[src/rtl/clk_div_multi.sv]
`default_nettype none
// ============================================================================
// Module   : clk_div_multi
// Purpose  : Multi-channel integer clock divider. Each of NUM_CH channels
//            divides clk by its own ratio (2..2^WIDTH-1, odd or even) and
//            produces a registered divided clock plus a one-cycle strobe in
//            the cycle that clock rises. Ratio changes only take effect at
//            period boundaries, so no runt pulses are ever produced.
// Ports    : clk        - high-speed source clock, all logic on posedge
//            rst        - asynchronous active-low reset
//            en         - global run enable (level)
//            sync       - one-cycle pulse, restarts every running channel
//            div_ratio  - requested ratios, channel i at [i*WIDTH +: WIDTH]
//            clk_out    - registered divided clocks
//            clk_en     - strobe, high in the cycle clk_out[i] rises
//            locked     - channel has run a full period at the requested ratio
//            ref_clk    - clk passed straight through
// Revision : 1.0 - initial release
// ============================================================================
module clk_div_multi #(
  parameter int WIDTH  = 8,
  parameter int NUM_CH = 2
) (
  input  logic                    clk,
  input  logic                    rst,
  input  logic                    en,
  input  logic                    sync,
  input  logic [NUM_CH*WIDTH-1:0] div_ratio,
  output logic [NUM_CH-1:0]       clk_out,
  output logic [NUM_CH-1:0]       clk_en,
  output logic [NUM_CH-1:0]       locked,
  output logic                    ref_clk
);

  typedef enum logic [1:0] {
    ST_IDLE = 2'd0,
    ST_RUN  = 2'd1,
    ST_STOP = 2'd2
  } state_t;

  // Raw source clock for consumers that need the undivided rate.
  assign ref_clk = clk;

  for (genvar i = 0; i < NUM_CH; i++) begin : g_ch
    state_t           state, state_nx;
    logic [WIDTH-1:0] count, count_nx;
    logic [WIDTH-1:0] active, active_nx;
    logic             out_q, out_nx;
    logic             strobe_q, strobe_nx;
    logic             lock_q, lock_nx;
    logic [WIDTH-1:0] req_raw;
    logic [WIDTH-1:0] req;
    logic [WIDTH-1:0] half;
    logic [WIDTH-1:0] count_inc;
    logic             wrap;

    // Ratios 0 and 1 cannot be produced; treat them as divide-by-2.
    assign req_raw   = div_ratio[i*WIDTH +: WIDTH];
    assign req       = (req_raw < WIDTH'(2)) ? WIDTH'(2) : req_raw;
    assign half      = active >> 1;
    assign count_inc = count + WIDTH'(1);
    assign wrap      = (count == active - WIDTH'(1));

    always_ff @(posedge clk or negedge rst) begin
      if (!rst) begin
        state    <= ST_IDLE;
        count    <= '0;
        active   <= WIDTH'(2);
        out_q    <= 1'b0;
        strobe_q <= 1'b0;
        lock_q   <= 1'b0;
      end else begin
        state    <= state_nx;
        count    <= count_nx;
        active   <= active_nx;
        out_q    <= out_nx;
        strobe_q <= strobe_nx;
        lock_q   <= lock_nx;
      end
    end

    always_comb begin
      state_nx  = state;
      count_nx  = count;
      active_nx = active;
      out_nx    = out_q;
      strobe_nx = 1'b0;
      lock_nx   = lock_q;

      case (state)
        ST_IDLE: begin
          count_nx = '0;
          out_nx   = 1'b0;
          lock_nx  = 1'b0;
          if (en) begin
            // Start a fresh period: the first rising edge is right now.
            state_nx  = ST_RUN;
            active_nx = req;
            out_nx    = 1'b1;
            strobe_nx = 1'b1;
          end
        end

        ST_RUN, ST_STOP: begin
          if (wrap && !en) begin
            // Period completed with the channel stopping: park low.
            state_nx = ST_IDLE;
            count_nx = '0;
            out_nx   = 1'b0;
            lock_nx  = 1'b0;
          end else begin
            // en low mid-period lets the period run out in STOP; en high
            // again in STOP resumes RUN without touching the period.
            state_nx = en ? ST_RUN : ST_STOP;

            if (wrap || sync) begin
              // Period boundary (natural or forced): only place the ratio
              // may change, so the low phase is never cut short.
              count_nx  = '0;
              active_nx = req;
              out_nx    = 1'b1;
              strobe_nx = 1'b1;
            end else begin
              count_nx = count_inc;
              out_nx   = (count_inc < half);
            end

            // Wrap takes priority over sync so that a coincident sync is
            // indistinguishable from a plain wrap.
            if (!en) begin
              lock_nx = 1'b0;
            end else if (wrap) begin
              lock_nx = (active == req);
            end else if (sync || (active != req)) begin
              lock_nx = 1'b0;
            end
          end
        end

        default: begin
          state_nx  = ST_IDLE;
          count_nx  = '0;
          active_nx = WIDTH'(2);
          out_nx    = 1'b0;
          lock_nx   = 1'b0;
        end
      endcase
    end

    assign clk_out[i] = out_q;
    assign clk_en[i]  = strobe_q;
    assign locked[i]  = lock_q;
  end

endmodule
`default_nettype wire

[config.mk]
export PLATFORM = asap7
export DESIGN_NAME = clk_div_multi
export DESIGN_NICKNAME = d
export VERILOG_FILES = /design/src/rtl/clk_div_multi.sv
export SDC_FILE = /design/constraint.sdc
export NUM_CORES = 1
export LEC_CHECK = 0
export BUFFER_PORTS_ARGS = -buffer_cell BUFx4_ASAP7_75t_R
export CAP_MARGIN = 40
export CORE_ASPECT_RATIO = 1.5
export CORE_MARGIN = 1.2
export CORE_UTILIZATION = 50
export CORNER = BC
export DETAILED_ROUTE_END_ITERATION = 8
export PLACE_DENSITY_LB_ADDON = 0.3
export REMOVE_ABC_BUFFERS = 1
export SYNTH_ARGS = -nofsm -noshare
export SYNTH_HDL_FRONTEND = slang
export SYNTH_SLANG_ARGS = --single-unit
[constraint.sdc]
# times in ps, capacitances in fF
create_clock -name clk -period 440 [get_ports clk]
set_input_delay 132 -clock clk [delete_from_list [all_inputs] [get_ports clk]]
set_output_delay 132 -clock clk [all_outputs]
set_load 0.5 [all_outputs]
**Word level (Yosys, flattened, before mapping)**

Index checks and enable logic that the tools add are counted.

- Bits in registers: 42
- Logic and storage cells: 96

- $add $sub $neg: 4
- Order comparisons: 4
- Equal/unequal tests: 18
- Muxes and demuxes: 45
- Reduce and logical (&&, ||, !) cells: 13

Operators by type and width:

| operator | count |
|---|---|
| $mux 8 | 14 |
| $eq 8x8->1 | 4 |
| $pmux 8 s2 | 2 |
| $mux 1 | 19 |
| $add 8x1->8 const B | 2 |
| $lt 8x2->1 const B | 2 |
| $lt 8x7->1 | 2 |
| $ne 8x8->1 | 2 |
| $sub 8x1->8 const B | 2 |
| $ne 2x2->1 const B | 6 |
| $ne 5x5->1 const B | 2 |
| $mux 2 | 4 |
| $pmux 1 s2 | 4 |
| $pmux 2 s2 | 2 |
| $reduce_and 3->1 | 2 |
| $eq 2x1->1 const B | 2 |
| $eq 2x2->1 const B | 2 |
| $logic_not 2->1 | 2 |
| $logic_or 1x1->1 | 4 |
| $reduce_or 2->1 | 2 |
| $logic_and 1x1->1 | 2 |
| $logic_not 1->1 | 1 |

**Depth between registers and ports, before layout**

Gate-level depths: netlist of the first run.

- Word-level depth: 9
- Gate-level depth with buffers: 10

==> results of run 1 <==
[where the power goes]
group          switching [W]  internal, W  total, W
logic              0.0000922     0.000141  0.000233
clock network      0.0000553    0.0000510  0.000106
registers          0.0000498     0.000136  0.000186
total               0.000197     0.000328  0.000525
[metrics by stage]
stage / setup slack [ps] / util, % / power, W
after global routing: 18.32 / 57.46 / 0.0005427
final: 21.08 / 57.46 / 0.0005249
after global placement: 72.64 / 56.44 / 0.0004246
after floorplan: 88.00 / - / 0.0003810
after detailed placement: 72.64 / 56.44 / 0.0004276
after CTS: 20.56 / 57.46 / 0.0005261
[worst max-delay path by stage]
stage          cells after the start  from  slack [ps]      end
2_1_floorplan                      0   clk          88  ref_clk
5_1_grt                            3   clk          18  ref_clk
6_report                           3   clk          21  ref_clk
3_3_place_gp                       1   clk          73  ref_clk
3_5_place_dp                       1   clk          73  ref_clk
4_1_cts                            3   clk          21  ref_clk
[synth_stat cells (all sizes together)]
cell	count
OR4	7
XNOR2	24
OR2	4
OAI21	7
DFFASRHQN	42
AOI211	2
AO221	4
BUF	25
MAJ	1
OAI22	1
OA21	12
AO21	19
AOI22	2
AND4	8
NAND2	12
AND3	20
AO31	1
OR3	14
OA211	6
AOI21	5
AO22	7
OR5	3
AO32	4
NOR3	1
NOR2	2
AND5	4
NAND3	2
AND2	23
OA22	2
AO211	2
XOR2	22
TIEHI	1
INV	36
AOI221	1
OA222	1
[registers in the layout, indices dropped and copies added, names as in the netlist]
| name | flops |
|---|---|
| g_ch.active | 16 |
| g_ch.out_q | 2 |
| g_ch.state | 4 |
| g_ch.lock_q | 2 |
| g_ch.count | 16 |
| g_ch.strobe_q | 2 |
[kinds of logic (layout without fill, tap and decap cells)]
| logic type | count (synthesis) | after routing |
|---|---|---|
| AO/OA/AOI/OAI | 76 | 76 |
| adder cells (fa/ha/maj) | 1 | 1 |
| AND/OR/NAND/NOR | 100 | 100 |
| buffers and inverters | 61 | 70 |
| other | 1 | 42 |
| flip-flops | 42 | 42 |
| XOR/XNOR | 46 | 46 |
[critical path: stages]
cell and delay, ps:
BUFx4 18, BUFx4 25, BUFx4 22
[final cells by class]
cell class                      instances  area, um2
Fill cell                             495      38.40
Multi-Input combinational cell        223      26.46
Sequential cell                        42      15.92
Timing Repair Buffer                   25      2.552
Tap cell                               86      2.508
Tie cell                               42      1.837
Inverter                               36      1.575
Clock buffer                            7     0.8456
Clock inverter                          2     0.1750
[cells in the final DEF, fill, tap and decap left out, types with 4 or more instances in the layout]
master,count
AND2x2,23
XOR2x2,22
OR2x2,4
NAND2x1,11
AO21x1,16
OA211x2,6
TIEHIx1,42
AO221x1,4
AO22x2,6
OR4x1,7
OA21x2,12
OAI21x1,7
XNOR2x2,22
AND4x1,5
OR3x1,14
AND3x1,20
INVx1,36
DFFASRHQNx1,42
AOI21x1,5
BUFx4,31
[layer usage]
| layer | routed length, um | vias up | track usage, % |
|---|---|---|---|
| M2 | 285 | 1759 | 14.11 |
| M4 | 49 | 20 | 1.988 |
| M6 | 0 | 0 | 0 |
| M3 | 504 | 99 | 18.37 |
| M1 | - | 1180 | - |
| M7 | 0 | - | 0 |
| M5 | 18 | 0 | 1.977 |
==> results.yml, run 1 <==
status:
  outcome: "completed"
timing:
  fin_tns_setup_ps: 0
  slew_headroom_pct: 74.96
  slew_violations: 0
  hold_ws_ps: 52.44
  grt_setup_unrepaired: "no"
  setup_viol: 0
  finalClockSkew_ps: 3.078
  hold_violations: 0
  worstMarginPinSlew_ps: 80.12
place:
  dp_hpwl_um: 661.7
  postPlaceCellArea_um2: 50.96
  dp.cells: 455
  portBuffers: 26
  gp_congestion: 0.5466
worst_setup_path:
  rr_startpoint: "g_ch[0].active[1]"
  reg2reg_slack_ps: 145
  arrival_ps: 287
  reg2reg_depth: 8
  r2r_end: "g_ch[0].active[0]"
  critPathKind: "clock port to primary output"
  crit_path_end_kind: "primary output"
  crit_fanout: 14
  crit_required_ps: 308
  cp-start-kind: "clock port"
floorplanning:
  fp.coreArea_um2: 90.28
  ios: 27
  die_y_um: 14.18
  num_rows: 43
  die_w_um: 10.25
  initial_core_util_pct: 51.23
  dieArea_um2: 145.4
grt:
  grt_overflow: 0
  grt_pass1_wl_um: 1395
  grt_usage_pct: 7.637
  grt_pass1_vias: 2986
  grt_max_degree: 43
final_layout:
  final_cell_area_um2: 51.88
  stdcell_count: 463
  antennaDiodeCount: 0
  drive_gt1_share_pct: 38.46
  syn_to_final_growth_pct: 12.17
  nets: 396
synthesis:
  yosys_warnings: 1
  synth_compound_area_share_pct: 20.02
  synth_comb_area_leader: "simple AND/OR/NAND/NOR gates"
  synth_adder_area_share_pct: 0.2837
  ys_ff_latch: 42
  ys_types: 45
  synthXorXnorAreaFrac_pct: 16.02
  synth_top_cell_area_share_pct: 34.43
  yosysTopAreaCell: "DFFASRHQNx1"
  synth_area_leaders: "DFFASRHQNx1 (34%), XNOR2x2 (7.6%), XOR2x2 (7.6%)"
  syn_inst: 327
  seq_area_frac_synth_pct: 34.43
  syn_area_um2: 46.25
  syn-mean-instance-area_um2: 0.1414
  yosys.area_share.simple_pct: 20.90
min_path:
  hold_class: "flip-flop to flip-flop"
  min_from: "g_ch[1].lock_q"
  hold_end: "g_ch[1].lock_q"
  min_delay_path_depth: 2
clocking:
  cts_tree: "done"
  clock_latency_ps: 44
  cts_buffers: 5
  postCtsSetupRepairBufs: 0
  cts_resized: 0
  cts-hold-fix-buffers: 0
  clockRootBuffer: "BUFx4"
  clk_pin_slew_worst_paths_ps: 21
  cts_buffer_depth: 2
  htree_levels: 2
power_and_ir_drop:
  p_leak_nw: 27.30
  power.density_mw_per_mm2: 10120
  irDropWorstVdd_uv: 4222
route:
  routed_via_density: 6.605
  drtIter0Drc: 46
  drc: 0
  detail-route-antenna-nets: 0
  firstDrtPassIters: 3
  via_count: 3058
  post_drt_wl_per_cell_um: 1.851
  routed_wl_um: 857
flow_run:
  cap_violations: 0
Power figures use the tool's default switching activity.
==> run 2, diff against run 1 <==
--- a/config.mk
+++ b/config.mk
@@ -9,7 +9,7 @@
 export CAP_MARGIN = 40
 export CORE_ASPECT_RATIO = 1.5
 export CORE_MARGIN = 1.2
-export CORE_UTILIZATION = 50
+export CORE_UTILIZATION = 65
 export CORNER = BC
 export DETAILED_ROUTE_END_ITERATION = 8
 export PLACE_DENSITY_LB_ADDON = 0.3
==> results.yml, run 2 (synthesis results as in run 1) <==
status:
  outcome: "completed"
route:
  detail-route-antenna-nets: 0
  routed_via_density: 6.953
  via_count: 3136
  drc: 0
  routed_wl_um: 830
  drtIter0Drc: 65
  post_drt_wl_per_cell_um: 1.840
  firstDrtPassIters: 4
clocking:
  postCtsSetupRepairBufs: 0
  cts_buffer_depth: 2
  cts_resized: 0
  cts-hold-fix-buffers: 0
  clock_latency_ps: 43
  clockRootBuffer: "BUFx2"
  htree_levels: 2
  clk_pin_slew_worst_paths_ps: 32
  cts_buffers: 5
  cts_tree: "done"
place:
  portBuffers: 26
  place_ws_ps: 72.64
  dp_hpwl_um: 650.2
  gp_congestion: 0.5783
min_path:
  hold_class: "flip-flop to flip-flop"
power_and_ir_drop:
  irDropWorstVdd_uv: 2546
  power.density_mw_per_mm2: 9760
  power_w: 0.0004999
  p_leak_nw: 26.95
floorplanning:
  num_rows: 37
  initial_core_util_pct: 68.04
  fp.coreArea_um2: 67.97
  dieArea_um2: 118.2
  ios: 27
  die_w_um: 9.287
  die_y_um: 12.73
grt:
  grt_pass1_wl_um: 1352
  grt_overflow: 0
  grt_pass1_vias: 2997
  grt_usage_pct: 8.734
  grt_max_degree: 43
final_layout:
  nets: 396
  multi_input_area_um2: 26.46
  syn_to_final_growth_pct: 10.75
  mostFrequentLayoutCells: "DFFASRHQNx1 (42), TIEHIx1 (42), INVx1 (36)"
  antennaDiodeCount: 0
  fillers: 330
  reg_top3: "g_ch.active x16, g_ch.count x16, g_ch.state x4"
  drive_gt1_share_pct: 38.46
  ff_latch_area_um2: 15.92
worst_setup_path:
  crit_path_end_kind: "primary output"
  crit_required_ps: 308
  crit_fanout: 13
  cp-start-kind: "clock port"
  arrival_ps: 287
  critPathKind: "clock port to primary output"
timing:
  setup_slack_ps: 21.06
  hold_violations: 0
  fin_tns_setup_ps: 0
  grt_setup_unrepaired: "no"
  setup_viol: 0
  worstMarginPinSlew_ps: 100.5
  slew_headroom_pct: 68.58
  slew_violations: 0
  finalClockSkew_ps: 4.950
flow_run:
  cap_violations: 0
-- run 2: cell count changes in the layout (fill, tap and decap cells not counted) --
| cell | previous run | this run |
|---|---|---|
| BUFx4 | 31 | 27 |
| INVx5 | 1 | 0 |
| INVx3 | 1 | 2 |
| BUFx2 | 0 | 5 |
| BUFx12 | 1 | 0 |
-- run 2: worst paths after layout --
path / startpoint / endpoint / slack, ps / cells after the start
setup / recovery: clk / ref_clk / 21 / 3
hold / removal: g_ch[1].lock_q / g_ch[1].lock_q / 51 / 2
setup reg to reg: g_ch[0].active[1] / g_ch[0].active[6] / 142 / 8
hold reg to reg: g_ch[1].lock_q / g_ch[1].lock_q / 51 / 2
max in group asynchronous: rst / g_ch[1].active[1] / 290 / 1
min in group asynchronous: rst / g_ch[1].count[0] / 93 / 1
-- run 2: through the flow --
stage	instance area, um2	util [%]	std cells	hold slack, ps
6_report	51.22	75.35	451	51.45
5_1_grt	51.22	75.35	451	52.87
4_1_cts	51.22	75.35	451	51.77
3_5_place_dp	50.61	74.45	443	51.19
3_3_place_gp	50.61	74.45	443	50.33
2_1_floorplan	45.80	-	343	48.57
-- run 2: routing by layer --
layer  routed length [um]  share of wire (%)  track usage [%]  vias up
M5                     24                2.9            2.795        0
M2                    249                 30            14.71     1763
M7                      0                  0                0        -
M4                     58                7.0            2.427       29
M6                      0                  0                0        0
M3                    498                 60            21.77      165
M1                      -                  -                -     1179
-- run 2: power breakdown --
part           switching (W)  total (W)  internal (W)
sequential         0.0000495   0.000185      0.000136
clock              0.0000520  0.0000808     0.0000288
combinational      0.0000930   0.000234      0.000141
total               0.000195   0.000500      0.000305
-- run 2: area by class of cell --
cell class	instances	share of cell area (%)
clock buffer	7	1.110
clock inverter	2	0.2847
inverter	36	3.074
multi-input combinational	223	51.67
sequential	42	31.08
tap	74	4.213
tie	42	3.587
timing repair buffer	25	4.982
-- run 2: critical path, cell delays in order --
cell and delay [ps]:
BUFx2 15, BUFx2 24, BUFx4 24
